===== src/rtl/axi_pkg.sv =====
// -----------------------------------------------------------------------------
// axi_pkg
// Shared AXI definitions for the read path: burst type codes, response codes,
// the read-master state encoding and a constant-friendly clog2 helper used to
// derive arsize and address alignment from the bus width.
// No ports (package).
// -----------------------------------------------------------------------------
package axi_pkg;

    localparam logic [1:0] BURST_FIXED = 2'b00;
    localparam logic [1:0] BURST_INCR  = 2'b01;
    localparam logic [1:0] BURST_WRAP  = 2'b10;

    localparam logic [1:0] RESP_OKAY   = 2'b00;
    localparam logic [1:0] RESP_EXOKAY = 2'b01;
    localparam logic [1:0] RESP_SLVERR = 2'b10;
    localparam logic [1:0] RESP_DECERR = 2'b11;

    typedef enum logic [1:0] {
        RD_IDLE = 2'b00,
        RD_ADDR = 2'b01,
        RD_DATA = 2'b10,
        RD_DONE = 2'b11
    } rdState_t;

    // Smallest n with 2**n >= value; returns 0 for value <= 1.
    function automatic int clog2(input int value);
        int result;
        result = 0;
        for (int i = 0; i < 31; i++) begin
            if ((1 << i) < value) begin
                result = i + 1;
            end
        end
        return result;
    endfunction

endpackage


===== src/rtl/axi_rd_out_reg.sv =====
// -----------------------------------------------------------------------------
// axi_rd_out_reg
// Single-entry valid/ready holding register between the AXI R channel and the
// downstream stream port. It produces rready so that a new beat can be taken
// whenever the slot is empty or is being emptied in the same cycle, which
// gives one beat per cycle when downstream is always ready.
//
// Ports:
//   aclk, aresetn  clock, synchronous active-low reset
//   i_enable       master is in its data phase (rready forced low otherwise)
//   i_data/i_last  beat payload and end-of-burst flag to capture
//   i_valid        R channel valid (rvalid)
//   i_ready        downstream ready (out_ready)
//   o_rready       R channel ready
//   o_accept       R handshake happening this cycle
//   o_data/o_last/o_valid  registered stream output
// -----------------------------------------------------------------------------
module axi_rd_out_reg #(
    parameter int DATA_WIDTH = 32
) (
    input  logic                  aclk,
    input  logic                  aresetn,
    input  logic                  i_enable,
    input  logic [DATA_WIDTH-1:0] i_data,
    input  logic                  i_last,
    input  logic                  i_valid,
    input  logic                  i_ready,
    output logic                  o_rready,
    output logic                  o_accept,
    output logic [DATA_WIDTH-1:0] o_data,
    output logic                  o_last,
    output logic                  o_valid
);

    logic                  r_valid;
    logic                  r_last;
    logic [DATA_WIDTH-1:0] r_data;

    // The slot can take a new beat if it is empty, or if its current beat
    // leaves this cycle; this is what keeps back-to-back throughput at 1/cycle.
    always_comb begin
        o_rready = i_enable && (!r_valid || i_ready);
        o_accept = o_rready && i_valid;
    end

    // Capture a beat on the R handshake; otherwise drop valid once the
    // downstream side has taken the held beat.
    always_ff @(posedge aclk) begin
        if (!aresetn) begin
            r_valid <= 1'b0;
            r_last  <= 1'b0;
            r_data  <= '0;
        end else if (o_accept) begin
            r_valid <= 1'b1;
            r_last  <= i_last;
            r_data  <= i_data;
        end else if (i_ready) begin
            r_valid <= 1'b0;
        end
    end

    assign o_data  = r_data;
    assign o_last  = r_last;
    assign o_valid = r_valid;

endmodule


===== src/rtl/axi_read_master.sv =====
// -----------------------------------------------------------------------------
// axi_read_master
// AXI4 read initiator: takes one {address, length} command, issues a single
// INCR burst on AR, collects the R beats into a one-entry output register and
// reports a per-command completion status on done_valid/done_resp.
//
// Ports:
//   aclk, aresetn                      clock, synchronous active-low reset
//   cmd_addr, cmd_len, cmd_valid/ready read command (len = beats - 1)
//   out_data, out_last, out_valid/ready  beat stream to downstream
//   done_valid, done_resp              one-cycle completion pulse and status
//   araddr, arlen, arsize, arburst, arvalid/arready   AXI AR channel
//   rdata, rresp, rlast, rvalid/rready                AXI R channel
//
// Build option: define AXI_READ_MASTER_TIMEOUT_EN to add an idle watchdog
// that abandons a stalled burst after TIMEOUT_CYCLES and reports DECERR.
// -----------------------------------------------------------------------------
module axi_read_master
    import axi_pkg::*;
#(
    parameter int DATA_WIDTH     = 32,
    parameter int STROBE_WIDTH   = DATA_WIDTH / 8,
    parameter int ADDRESS_WIDTH  = 8,
    parameter int TIMEOUT_CYCLES = 255
) (
    input  logic                     aclk,
    input  logic                     aresetn,
    input  logic [ADDRESS_WIDTH-1:0] cmd_addr,
    input  logic [7:0]               cmd_len,
    input  logic                     cmd_valid,
    output logic                     cmd_ready,
    output logic [DATA_WIDTH-1:0]    out_data,
    output logic                     out_last,
    output logic                     out_valid,
    input  logic                     out_ready,
    output logic                     done_valid,
    output logic [1:0]               done_resp,
    output logic [ADDRESS_WIDTH-1:0] araddr,
    output logic [7:0]               arlen,
    output logic [2:0]               arsize,
    output logic [1:0]               arburst,
    output logic                     arvalid,
    input  logic                     arready,
    input  logic [DATA_WIDTH-1:0]    rdata,
    input  logic [1:0]               rresp,
    input  logic                     rlast,
    input  logic                     rvalid,
    output logic                     rready
);

    localparam int                       ALIGN_BITS = clog2(STROBE_WIDTH);
    localparam logic [ADDRESS_WIDTH-1:0] ALIGN_MASK = ~ADDRESS_WIDTH'((1 << ALIGN_BITS) - 1);
    localparam logic [2:0]               AR_SIZE    = 3'(ALIGN_BITS);

    rdState_t                 r_state;
    rdState_t                 w_nextState;
    logic                     r_arvalid;
    logic [ADDRESS_WIDTH-1:0] r_araddr;
    logic [7:0]               r_arlen;
    logic [8:0]               r_beatsRemaining;
    logic [1:0]               r_status;

    logic w_cmdAccept;
    logic w_arHandshake;
    logic w_rAccept;
    logic w_dataPhase;
    logic w_finalBeat;
    logic w_rlastBad;
    logic w_timeout;

    assign w_cmdAccept   = cmd_ready && cmd_valid;
    assign w_arHandshake = r_arvalid && arready;
    assign w_dataPhase   = (r_state == RD_DATA);
    assign w_finalBeat   = (r_beatsRemaining == 9'd1);
    assign w_rlastBad    = (rlast != w_finalBeat);

`ifdef AXI_READ_MASTER_TIMEOUT_EN
    localparam int TIMER_WIDTH = (clog2(TIMEOUT_CYCLES + 1) > 8) ? clog2(TIMEOUT_CYCLES + 1) : 8;

    logic [TIMER_WIDTH-1:0] r_idleTimer;
    logic                   w_busy;
    logic                   w_anyHandshake;

    assign w_busy         = (r_state == RD_ADDR) || (r_state == RD_DATA);
    assign w_anyHandshake = w_arHandshake || w_rAccept;
    assign w_timeout      = w_busy && !w_anyHandshake && (r_idleTimer == TIMER_WIDTH'(TIMEOUT_CYCLES));

    // Count consecutive busy cycles without progress on either channel;
    // any handshake (or leaving the busy states) restarts the count.
    always_ff @(posedge aclk) begin
        if (!aresetn || !w_busy || w_anyHandshake) begin
            r_idleTimer <= '0;
        end else begin
            r_idleTimer <= r_idleTimer + 1'b1;
        end
    end
`else
    logic w_unusedTimeout;

    assign w_timeout       = 1'b0;
    assign w_unusedTimeout = (TIMEOUT_CYCLES != 0);
`endif

    // State register for the command / address / data / done sequence.
    always_ff @(posedge aclk) begin
        if (!aresetn) begin
            r_state <= RD_IDLE;
        end else begin
            r_state <= w_nextState;
        end
    end

    // Next-state and the per-state handshake outputs. The done status is
    // only presented during the single DONE cycle.
    always_comb begin
        w_nextState = r_state;
        cmd_ready   = 1'b0;
        done_valid  = 1'b0;
        done_resp   = RESP_OKAY;
        unique case (r_state)
            RD_IDLE: begin
                cmd_ready = 1'b1;
                if (cmd_valid) begin
                    w_nextState = RD_ADDR;
                end
            end
            RD_ADDR: begin
                if (w_timeout) begin
                    w_nextState = RD_DONE;
                end else if (w_arHandshake) begin
                    w_nextState = RD_DATA;
                end
            end
            RD_DATA: begin
                if (w_timeout) begin
                    w_nextState = RD_DONE;
                end else if (w_rAccept && w_finalBeat) begin
                    w_nextState = RD_DONE;
                end
            end
            RD_DONE: begin
                done_valid  = 1'b1;
                done_resp   = r_status;
                w_nextState = RD_IDLE;
            end
            default: begin
                w_nextState = RD_IDLE;
            end
        endcase
    end

    // Burst bookkeeping: the AR fields are latched at command time and held
    // until arready, the beat counter tracks the expected burst length (it,
    // not rlast, ends the burst), and the status keeps the first error seen.
    // A misplaced rlast only reports SLVERR if nothing worse came first.
    always_ff @(posedge aclk) begin
        if (!aresetn) begin
            r_arvalid        <= 1'b0;
            r_araddr         <= '0;
            r_arlen          <= '0;
            r_beatsRemaining <= '0;
            r_status         <= RESP_OKAY;
        end else begin
            if (w_cmdAccept) begin
                r_araddr  <= cmd_addr & ALIGN_MASK;
                r_arlen   <= cmd_len;
                r_arvalid <= 1'b1;
            end else if (w_arHandshake || w_timeout) begin
                r_arvalid <= 1'b0;
            end

            if (w_arHandshake) begin
                r_beatsRemaining <= {1'b0, r_arlen} + 9'd1;
                r_status         <= RESP_OKAY;
            end else if (w_rAccept) begin
                r_beatsRemaining <= r_beatsRemaining - 9'd1;
                if (r_status == RESP_OKAY) begin
                    if (rresp[1]) begin
                        r_status <= rresp;
                    end else if (w_rlastBad) begin
                        r_status <= RESP_SLVERR;
                    end
                end
            end

            if (w_timeout) begin
                r_status <= RESP_DECERR;
            end
        end
    end

    axi_rd_out_reg #(
        .DATA_WIDTH(DATA_WIDTH)
    ) u_outReg (
        .aclk     (aclk),
        .aresetn  (aresetn),
        .i_enable (w_dataPhase),
        .i_data   (rdata),
        .i_last   (w_finalBeat),
        .i_valid  (rvalid),
        .i_ready  (out_ready),
        .o_rready (rready),
        .o_accept (w_rAccept),
        .o_data   (out_data),
        .o_last   (out_last),
        .o_valid  (out_valid)
    );

    assign araddr  = r_araddr;
    assign arlen   = r_arlen;
    assign arsize  = AR_SIZE;
    assign arburst = BURST_INCR;
    assign arvalid = r_arvalid;

endmodule


===== config.mk =====
export PLATFORM = asap7
export DESIGN_NAME = axi_read_master
export DESIGN_NICKNAME = d
export VERILOG_FILES = /design/src/rtl/axi_pkg.sv /design/src/rtl/axi_rd_out_reg.sv /design/src/rtl/axi_read_master.sv
export SDC_FILE = /design/constraint.sdc
export NUM_CORES = 1
export LEC_CHECK = 0
export ABC_AREA = 1
export BUFFER_PORTS_ARGS = -buffer_cell BUFx3_ASAP7_75t_R
export CAP_MARGIN = 20
export CORE_ASPECT_RATIO = 0.75
export CORE_MARGIN = 3
export CORE_UTILIZATION = 47
export CORNER = TC
export DETAILED_ROUTE_END_ITERATION = 8
export GPL_TIMING_DRIVEN = 1
export PLACE_DENSITY = 0.88
export SLEW_MARGIN = 10
export SYNTH_ARGS = -nofsm -noshare
export SYNTH_HDL_FRONTEND = slang
export SYNTH_SLANG_ARGS = --single-unit

===== constraint.sdc =====
# times in ps, capacitances in fF
create_clock -name aclk -period 260 [get_ports aclk]
set_clock_uncertainty 10 [all_clocks]
set_input_delay 26 -clock aclk [delete_from_list [all_inputs] [get_ports aclk]]
set_output_delay 26 -clock aclk [all_outputs]
set_load 5 [all_outputs]

### Word-level counts from Yosys, hierarchy flattened

Index checks and enable logic that the tools add are counted.

| cells by class | value |
|---|---|
| reduce and logical (&&, ||, !) cells | 16 |
| bitwise logic cells | 1 |
| mux-type cells | 15 |
| equality and inequality tests | 8 |
| $add $sub $neg | 2 |

Operators by type and width:

| kind | count |
|---|---|
| $mux 9 | 2 |
| $mux 2 | 6 |
| $add 8x1->9 const B | 1 |
| $eq 9x1->1 const B | 1 |
| $sub 9x1->9 const B | 1 |
| $pmux 2 s4 | 1 |
| $reduce_bool 2->1 | 4 |
| $mux 1 | 6 |
| $ne 2x2->1 const B | 3 |
| $reduce_and 3->1 | 2 |
| $logic_and 1x1->1 | 5 |
| $eq 2x2->1 const B | 2 |
| $logic_not 2->1 | 2 |
| $eq 2x1->1 const B | 1 |
| $reduce_or 2->1 | 1 |
| $logic_not 1->1 | 1 |
| $logic_or 1x1->1 | 1 |
| $ne 1x1->1 | 1 |
| $not 1->1 | 1 |

| word-level totals | value |
|---|---|
| logic and storage cells | 51 |
| register bits after elaboration | 62 |
| bits of input ports | 57 |
| output and inout port bits | 61 |

### Depth between registers and ports, before layout

Gate-level depths: netlist of run 1.

| depth | value |
|---|---|
| depth in word-level cells | 7 |
| depth in mapped cells | 10 |
| gate-level depth less buffers | 8 |

### Hierarchy

A second synthesis of run 1 with hierarchy kept.

| unflattened totals | value |
|---|---|
| cell total of the unflattened synthesis | 382 |
| area, all modules | 47.370 µm² |

Modules (own cells, without submodules):

| module | seq. area each (µm²) | times used | area each (µm²) | cells each |
|---|---|---|---|---|
| axi_read_master | 8.165 | 1 | 23.853 | 196 |
| axi_rd_out_reg | 9.914 | 1 | 23.518 | 186 |

### Worst setup path after synthesis of run 1

Ideal clock, no wire load.

| path | value |
|---|---|
| path type | register -> register |
| start | register r_state[0] |
| end | register r_beatsRemaining[4] |
| setup time | 20.6 ps |
| clock period less this slack | 268.5 ps |
| data arrival time | 237.9 ps |
| slack | -8.5 ps |
| required time | 229.4 ps |
| path buffers | 1 |
| stages on the path, launching flop included | 9 |
| cell sequence | DFFHQNx1 > INVx4 > NOR2x2 > OA21x2 > BUFx6f > AOI21x1 > INVx4 > OA21x2 > AOI21x1 |

| between the ends | value |
|---|---|
| longest elaborated chain between the ends | 4 |

Ends and longest elaborated chain:

| element | RTL line | text |
|---|---|---|
| start: declaration | axi_read_master.sv:55 | `rdState_t r_state;` |
| start signal: assignment | axi_read_master.sv:109 | `r_state <= w_nextState;` |
| $eq 2x2->1 | axi_read_master.sv:73 | `assign w_dataPhase = (r_state == RD_DATA);` |
| $logic_and 1x1->1 | axi_rd_out_reg.sv:42 | `o_rready = i_enable && (!r_valid \|\| i_ready);` |
| net rready | axi_read_master.sv:48 | `output logic rready` |
| $logic_and 1x1->1 | axi_rd_out_reg.sv:43 | `o_accept = o_rready && i_valid;` |
| $reduce_bool 2->1 (no source line) | -- |  |
| end signal: assignment | axi_read_master.sv:173 | `r_beatsRemaining <= {1'b0, r_arlen} + 9'd1;` |
| end signal: assignment | axi_read_master.sv:176 | `r_beatsRemaining <= r_beatsRemaining - 9'd1;` |
| end: declaration | axi_read_master.sv:60 | `logic [8:0] r_beatsRemaining;` |

The timed path passes the listed nets, and every way through them passes these cells.
A chain may end at the register's enable or synchronous reset.

### Final worst setup path of run 1

| path | value |
|---|---|
| start | register r_state[0] |
| end | register u_outReg.r_data[26] (netlist: u_outReg.o_data[26]) |

| between the ends | value |
|---|---|
| longest elaborated chain between the ends | 3 |

Ends and longest elaborated chain:

| element | RTL line | text |
|---|---|---|
| $eq 2x2->1 | axi_read_master.sv:73 |  |
| $logic_and 1x1->1 | axi_rd_out_reg.sv:42 |  |
| $logic_and 1x1->1 | axi_rd_out_reg.sv:43 |  |
| end signal: assignment | axi_rd_out_reg.sv:56 | `r_data <= i_data;` |
| end: declaration | axi_rd_out_reg.sv:37 | `logic [DATA_WIDTH-1:0] r_data;` |

No other way between the ends.

==> results.md, run 1 <==
* Status: finished, violations left
* Failing checks: negative setup slack
* Leak pwr at 65.0 nW
* Antenna cells at 0
* Critical Path RT at 308 ps
* Pre-Repair DR Iteration Count at 2
* Ports at 118
* Post-DP HPWL at 964 um
* Largest net degree at the start of global routing at 33
* CTS sink count at 62
* Hold EP: r_status[0]
* Syn Inst Count at 361
* Max-Cap Viols at 0
* Switch share at 34.1%
* CTS Root Cell: BUFx4
* Max VDD drop at 0.00652 V
* First-pass GRT wire length at 1960 um
* Longest Clk Path Bufs at 2
* Reg area at 18.1 um^2
* Final Hold Viols at 0
* Chip Height at approximately 14 um
* Fin crit period at approximately 260 ps
* Gr usage total at around 6.2%
* CTS tree: done
* Reg-to-Reg Start: r_state[0]
* Clock slew at reported path FFs at ~20 ps
* Arrival time of the worst setup path at 311 ps
* Crit end category: flip-flop
* Cell variety after synth at 30
* Gr ovfl total at 0
* Slack of the critical path at -3.49 ps
* Nature of the critical path startpoint: flip-flop
* WL/cell at roughly 2.1 um
* R2R Path End: u_outReg.o_data[26]
* PortBufs at 108
* Vias in the first global route at 3749
* Critical-path cell with the highest stage delay: DFFHQNx2
* Pwr dens at 14600 mW/mm^2
* Worst Hold Depth at 5
* CP Max Fanout at 32
* CP max stage delay at 72 ps
* Flop pwr share at 38.2%
* GP Congestion at 0.549
* Depth of the CTS H-tree at 3
* Starting DRT DRC Count at 66
* Multi-input logic area at 21.5 um^2
* Initial Util at slightly below 50%
* Fin. max-slew vios at 0
* WHS at 2.79 ps
* DR vias/cell at between 6 and 7
* Int Pwr at between 0.6 and 0.7 mW
* Fill cells at 452
* Post-Route WL at 1300 um
* # DRC at 0
* Wl on M2 at 405 um
* Post-DRT Antenna Nets at 0
* M3 usage at 11.4%
* Reg2reg setup slack at -3 ps
* Tightest Hold Check Type: in -> reg
* Area delta synth->final at 42.6%
* Warnings, synthesis at 1
* GR peak layer: M3
* Core area at 90.5 um^2
* Mapped Area at 44.6 um^2
* CP startpoint: r_state[0]
* Reg2Reg Depth at 7
* Worst slew pin tran at ~100 ps
* Net Switching at 0.316 mW
* Fin nets at between 600 and 700
* M4 Use GR at 5.68%
* Final core utilization at 70.2%
* M2 GRT Util at 10.4%
* Synth Area per Inst at about 0.12 um^2
* RSZ-0062 raised after global routing: yes
* Peak Freq at about 3800 MHz
* M3 WL at 552 um
* Via count at 3829
* Setup violators final at 13
* Commonest non-fill, non-tap cells in the layout: 118 x BUFx3, 99 x OA21x2, 72 x BUFx2, 64 x INVx1, 61 x DFFHQNx1
* Clock latency on the worst-skew pair at 62 ps
* CTS buffer count at 9
* Part of the Yosys area used for sequential elements at 40.6%
* Combinational power share at ~39%
* # rows at 30
* Tot Pwr at 0.928 mW
* Share of cells above drive strength 1 at 61.2%
* Crit path kind: reg -> reg
* Critical path cell sequence: INVx4 > NOR2x2 > OA21x2 > NAND2x2 > INVx4 > BUFx12f > OA21x2
* Commonest non-fill, non-tap cell in the layout: BUFx3
* M4 wire len at 223 um
* Final period utilization at 101%
* Worst Hold Launch: rresp[0]
* Die footprint at about 250 um^2
* Synthesis-stage register bit count at 62
* Die width at 17.2 um
* Clk pwr share at approximately 23%
* Slew headroom at 69.6%
## stage by stage
stage                     setup TNS, ps  instance area, um^2  instances  worst slack (ps)
after floorplan                    -125                 45.1        366             -7.76
after global placement                0                 55.5        525             0.394
after detailed placement          -2.85                 55.5        525            -0.740
after CTS                             0                 62.9        615            0.0175
after global routing               -100                 63.5        617             -7.22
final                             -27.4                 63.5        617             -3.49
## Yosys cell counts (all sizes together)
master / number / share of area, %
AND2: 10 / 2.0
OR2: 1 / 0.20
NAND3: 2 / 0.72
INV: 68 / 7.0
AO31: 1 / 0.52
NOR3: 1 / 0.36
AO21: 11 / 2.2
BUF: 24 / 4.7
AND5: 1 / 0.26
XOR2: 5 / 1.8
OR4: 1 / 0.23
TIELO: 1 / 0.098
OR3: 2 / 0.39
NOR2: 19 / 4.0
OA21: 99 / 23
AOI22: 1 / 0.33
AOI211: 1 / 0.39
OAI21: 7 / 1.8
TIEHI: 1 / 0.098
AOI21: 18 / 4.7
NAND2: 18 / 3.7
DFFHQN: 62 / 41
AND3: 7 / 1.4
## metal layers
metal	vias up	share of wire, %
M7	-	0
M6	0	0
M5	0	8.8
M4	82	17
M3	264	43
M2	1959	31
M1	1524	-
## power by group through the flow
stage                     clock, mW  combinational (mW)  sequential [mW]
after global placement            0               0.327            0.365
after floorplan                   0               0.247            0.366
final                         0.215               0.359            0.354
after global routing          0.226               0.375            0.356
after detailed placement          0               0.331            0.366
after CTS                     0.219               0.354            0.354
## cell families (layout without fill, tap and decap cells)
group / count (synthesis) / count (layout) / synth area share [%]
xor+xnor: 5 / 5 / 1.80
buf+inv: 92 / 283 / 11.6
compound gates: 138 / 138 / 32.6
other cells: 2 / 7 / 0.196
simple gates: 62 / 62 / 13.2
flops: 62 / 62 / 40.6
## how the worst max path moves through the flow
stage	endpoint	slack (ps)	depth (start not counted)
6_report	u_outReg.o_data[26]	-3	7
5_1_grt	u_outReg.o_data[23]	-7	7
4_1_cts	done_resp[0]	0.02	4
3_5_place_dp	u_outReg.o_data[23]	-0.7	7
3_3_place_gp	u_outReg.o_data[25]	0.4	7
2_1_floorplan	r_beatsRemaining[4]	-8	8
## state kept, by name, indices dropped and copies added, names as in the netlist
signal and flops:
u_outReg.o_last 1, arvalid 1, arlen 8, u_outReg.o_data 32
u_outReg.o_valid 1, r_status 2, r_state 2, araddr 6
r_beatsRemaining 9
## final cells by class
cell class | count | share of cell area, %
clock buffers | 12 | 2.27
clock inverters | 4 | 0.505
inverters | 68 | 4.91
multi-input cells | 205 | 33.8
flip-flops and latches | 62 | 28.5
well taps | 60 | 2.75
tie cells | 7 | 0.482
repair buffers | 199 | 26.8
## what timing repair did
item | CTS | global route
gates cloned | 0 | 1
gates resized for setup | 2 | 10
setup buffers | 1 | 2
endpoints found under the setup margin | 9 | 27
endpoints found under the hold margin | 52 | 0
hold buffers | 73 | 0
pin swaps | 1 | 9
## critical path, delay by kind of cell, from the launching register on
kind	cells	cell delay, ps
AND/OR/NAND/NOR	2	42
buffers and inverters	3	56
flip-flops	1	72
AO/OA/AOI/OAI	2	63
No activity file was read; power rests on OpenSTA's default activity.
==> run 2: changes to the inputs <==
--- a/config.mk
+++ b/config.mk
@@ -9,7 +9,9 @@
 export BUFFER_PORTS_ARGS = -buffer_cell BUFx3_ASAP7_75t_R
 export CAP_MARGIN = 20
+export CELL_PAD_IN_SITES_DETAIL_PLACEMENT = 1
+export CELL_PAD_IN_SITES_GLOBAL_PLACEMENT = 1
 export CORE_ASPECT_RATIO = 0.75
 export CORE_MARGIN = 3
-export CORE_UTILIZATION = 47
+export CORE_UTILIZATION = 35
 export CORNER = TC
 export DETAILED_ROUTE_END_ITERATION = 8
==> constraint.sdc (replaced) <==
# times in ps, capacitances in fF
create_clock -name aclk -period 260 [get_ports aclk]
set_clock_uncertainty 10 [all_clocks]
set_input_delay 52 -clock aclk [delete_from_list [all_inputs] [get_ports aclk]]
set_output_delay 52 -clock aclk [all_outputs]
set_load 5 [all_outputs]
==> run 2 against run 1 <==
  * The flow still finishes with violations (negative setup slack)
  * Global-route usage shrank 0.84 points
  * First-iteration DRC count down 45%
  * Wire length up 7.7%
  * Sequential power barely moved
  * Sequential share of layout area increased by 0.61 points
  * Flip-flop and latch count did not move
  * Setup slack worse by 24 ps
  * Design area fell by 2.1%
  * Highest routed layer unchanged
==> results.md, run 2 (same netlist as run 1, synthesis figures left out) <==
* Status: finished, violations left
* Failing checks: negative setup slack
* Fin nets at around 570
* Worst slew pin tran at 103 ps
* Max VDD drop at 0.00502 V
* Vias in the first global route at 3589
* Depth of the CTS H-tree at 3
* Multi-input logic area at approximately 22 um^2
* Chip Height at around 16 um
* Area of all placed cells without fillers at 62.2 um^2
* DR vias/cell at 6.14
* Post-DRT Antenna Nets at 0
* Via count at ~3600
* Share of cells above drive strength 1 at 57.8%
* Core area at 122 um^2
* Antenna cells at 0
* Die footprint at 300 um^2
* Int Pwr at 0.630 mW
* Largest net degree at the start of global routing at 32
* Final period utilization at 111%
* WL/cell at 2.39 um
* Combinational power share at 38.7%
* Gr ovfl total at 0
* Post-DP HPWL at 1080 um
* Die width at 19.0 um
* Reg2Reg Depth at 10
* Commonest non-fill, non-tap cell in the layout: BUFx3
* Nature of the critical path startpoint: flip-flop
* Tightest Hold Check Type: in -> reg
* Worst Hold Depth at 3
* # DRC at 0
* Slew headroom at about two thirds
* Placed Cells at 536
* Crit end category: flip-flop
* Clk pwr share at 24.5%
* Net Switching at 0.330 mW
* Crit path kind: reg -> reg
* Switch share at 34.4%
* Reg area at about 18 um^2
* Max-Cap Viols at 0
* Initial Util at 36.4%
* Max reg flops at 32
* CTS sink count at 62
* Clock latency on the worst-skew pair at 63 ps
* CTS tree: done
* PortBufs at approximately 110
* Starting DRT DRC Count at 36
* Setup violators final at 50
* # rows at 35
* Fill cells at 863
* Fin crit period at 288 ps
* Peak Freq at 3470 MHz
* Tot Pwr at 0.960 mW
* RSZ-0062 raised after global routing: yes
* CP Max Fanout at 8
* Arrival time of the worst setup path at 329 ps
* Gr usage total at 5.41%
* DP Worst Slack at roughly 4.3 ps
* Ports at 118
* Leak pwr at 66.3 nW
* Clock slew at reported path FFs at 23 ps
* First-pass GRT wire length at 2020 um
* Slack of the critical path at -28.0 ps
* WHS at about 6.3 ps
* CTS buffer count at 9
* Pwr dens at 15400 mW/mm^2
* Flop pwr share at 36.8%
* Fin. max-slew vios at 0
* Critical Path RT at 301 ps
* Final cell count without fillers at 584
* Cell Area, Placed at about 56 um^2
* GP Congestion at around 0.54
* Longest Clk Path Bufs at 2
* Final Hold Viols at 0
* Area delta synth->final at 39.6%
* Commonest non-fill, non-tap cells in the layout: 122 x BUFx3, 99 x OA21x2, 64 x INVx1, 61 x DFFHQNx1
* Post-Route WL at 1400 um
* Pre-Repair DR Iteration Count at 4
* CTS Root Cell: BUFx4
[run 2: area by class of cell]
class	count	share of cell area, %
clock buffer	11	2.37
multi-input combinational	206	34.7
inverter	68	5.13
timing repair buffer	155	23.9
clock inverter	5	1.05
tap	70	3.28
tie	7	0.492
sequential	62	29.1
[run 2: what timing repair did]
action	CTS	global route
endpoints found under the hold margin	14	0
setup buffers	4	9
setup endpoints to repair	5	48
cloned	0	5
pin swaps	14	17
gates resized for setup	15	21
hold buffers	14	0
[run 2: power groups by stage]
stage | clock (mW) | combinational, mW | sequential, mW
after floorplan | 0 | 0.247 | 0.366
after global placement | 0 | 0.331 | 0.365
after detailed placement | 0 | 0.336 | 0.366
after CTS | 0.239 | 0.354 | 0.353
after global routing | 0.247 | 0.390 | 0.355
final | 0.235 | 0.372 | 0.354
[run 2: final timing paths]
check / startpoint / to / slack (ps)
min reg2reg: r_status[0] / r_status[0] / 43
max reg2reg: r_state[0] / u_outReg.o_data[1] / -28
max: r_state[0] / u_outReg.o_data[1] / -28
min: out_ready / u_outReg.o_valid / 6
[run 2: critical path, cell delays in order (launching register included)]
cell and delay, ps:
DFFHQNx2 73, INVx4 15, NOR2x2 11, OA21x2 22
BUFx3 20, BUFx6f 17, NAND2x2 20, BUFx3 24
BUFx6f 18, OA21x2 22, OA21x2 21
[run 2: per-layer routing]
layer | GRT usage, % | vias up | routed length [um]
M1 | - | 1440 | -
M2 | 9.32 | 1873 | 471
M3 | 9.79 | 190 | 606
M4 | 4.90 | 81 | 201
M5 | 2.86 | 0 | 116
M6 | 0 | 0 | 0
M7 | 0 | - | 0
[run 2: metrics by stage]
step,TNS [ps],utilization (%)
CTS,-346,49.1
detailed placement,0,45.7
global route,-1253,50.8
global placement,0,45.7
floorplan,-125,-
finish,-922,50.8
==> run 3: changes to the inputs <==
Settings changed: ABC_CLOCK_PERIOD_IN_PS set to 312, CORE_UTILIZATION 35 to 39, PLACE_DENSITY 0.88 to 0.92.
Clock period 260 ps to 312 ps, I/O delays scaled along.
==> run 3 against run 2 <==
  * Power down 20%
  * Sequential power is 16% lower
  * Critical path depth is 6 lower
  * The flow now finishes without violations
==> results.md, run 3 (same netlist as run 1, synthesis figures left out) <==
* Largest net degree at the start of global routing at 51
* Max VDD drop at 0.00349 V
* Final core utilization at 51.6%
* Tightest Hold Check Type: in -> reg
* Fin nets at 524
* Fin. max-slew vios at 0
* Arrival time of the worst setup path at 227 ps
* Core area at 110 um^2
* # DRC at 0
* Share of cells above drive strength 1 at a little over half
* Post-DRT Antenna Nets at 0
* Longest Clk Path Bufs at 2
* Multi-input logic area at 21.2 um^2
* Worst Hold Depth at 2
* Fill cells at 793
* PortBufs at 108
* Setup violators final at 0
* CP Max Fanout at 6
* Ports at 118
* Slew headroom at 67.5%
* Reg-to-Reg Start: r_state[0]
* Crit path kind: reg -> out
* Reg2Reg Depth at 7
* Nature of the critical path startpoint: flip-flop
* Starting DRT DRC Count at 47
* Initial Util at around 41%
* Slack of the critical path at 12.9 ps
* GP Congestion at 0.537
* Critical Path RT at 240 ps
* Fin crit period at 299 ps
* Placed Cells at 522
* Postcts setup bufs at 0
* Post-DP HPWL at 1040 um
* Clock slew at reported path FFs at around 22 ps
* CTS Root Cell: BUFx4
* Final setup TNS at 0 ps
* Pre-Repair DR Iteration Count at 3
* CTS sink count at 62
* Final cell count without fillers at roughly 540
* Area delta synth->final at 27.1%
* Status: complete, no violations
* Gr ovfl total at 0
* Worst Hold Launch: cmd_len[2]
* Final period utilization at a little over nine tenths
* Leak pwr at ~56 nW
* Reg area at 18.1 um^2
* Antenna cells at 0
* DP Worst Slack at roughly 33 ps
* Hold EP: arlen[2]
* Clock latency on the worst-skew pair at 62 ps
* Pwr dens at 13500 mW/mm^2
* Commonest non-fill, non-tap cell in the layout: BUFx3
* Gr usage total at 5.57%
* DR vias/cell at 6.30
* Die footprint at 280 um^2
* Chip Height at 15.3 um
* Die width at about 18 um
* Commonest non-fill, non-tap cells in the layout: 113 x BUFx3, 99 x OA21x2, 64 x INVx1, 61 x DFFHQNx1, 18 x AOI21x1
* Peak Freq at roughly 3300 MHz
* # rows at 33
* Crit end category: primary output
* Vias in the first global route at 3412
* Max-Cap Viols at 0
* Depth of the CTS H-tree at 3
* First-pass GRT wire length at ~1900 um
* Max reg flops at 32
* Reg2reg setup slack at 36 ps
* WL/cell at 2.38 um
* CTS tree: done
* CTS buffer count at 9
* Worst slew pin tran at 104 ps
* Via count at ~3400
* Final Hold Viols at 0
* Post-Route WL at about 1300 um
* R2R Path End: u_outReg.o_data[20]
* RSZ-0062 raised after global routing: no
-- run 3: cell count changes in the layout (fill, tap and decap cells not counted), sizes merged --
cell / delta
BUF: -38
INV: -3
CKINVDC: -1
NAND2: -1
-- run 3: worst max path at each step --
stage | startpoint | end | slack [ps] | depth (start not counted)
final | r_state[0] | rready | 13 | 4
after global routing | r_state[0] | rready | 3 | 4
after CTS | r_state[0] | rready | 5 | 4
after detailed placement | r_state[0] | r_status[0] | 33 | 7
after global placement | r_state[0] | r_status[0] | 35 | 7
after floorplan | r_state[0] | r_beatsRemaining[4] | 43 | 8
-- run 3: where the power goes --
group | internal [mW] | leakage (nW) | switching, mW
clock network | 0.116 | 2.58 | 0.0857
logic | 0.118 | 39.7 | 0.147
registers | 0.279 | 13.9 | 0.0185
total | 0.513 | 56.2 | 0.251
-- run 3: cell type report --
class / count / area share, %
inverter: 68 / 5.48
clock buffer: 14 / 3.37
tap: 66 / 3.40
sequential: 62 / 31.9
multi-input combinational: 205 / 37.4
tie: 7 / 0.541
timing repair buffer: 114 / 17.7
clock inverter: 1 / 0.129
-- run 3: timing repair --
| action | in CTS | in global routing |
|---|---|---|
| endpoints found under the hold margin | 0 | 0 |
| hold buffers | 0 | 0 |
| endpoints found under the setup margin | 0 | 3 |
| gates resized for setup | 0 | 1 |
-- run 3: routing by layer --
metal / track usage [%] / wire (um)
M2: 10.0 / 443
M3: 9.72 / 520
M4: 4.76 / 193
M5: 3.21 / 119
M6: 0 / 0
M7: 0 / 0
-- run 3: critical path, stage by stage, from the launching register on --
cell and delay (ps):
DFFHQNx2 78, INVx4 15, NOR2x2 12, OA21x2 30
BUFx3 29
-- run 3: per-stage QoR --
stage / hold WS [ps] / instance area [um^2] / total power [mW]
floorplan: 41.7 / 44.8 / 0.508
global placement: 43.2 / 54.6 / 0.570
detailed placement: 44.3 / 54.6 / 0.574
CTS: 8.50 / 56.6 / 0.770
global route: 5.20 / 56.6 / 0.791
finish: 10.2 / 56.6 / 0.764
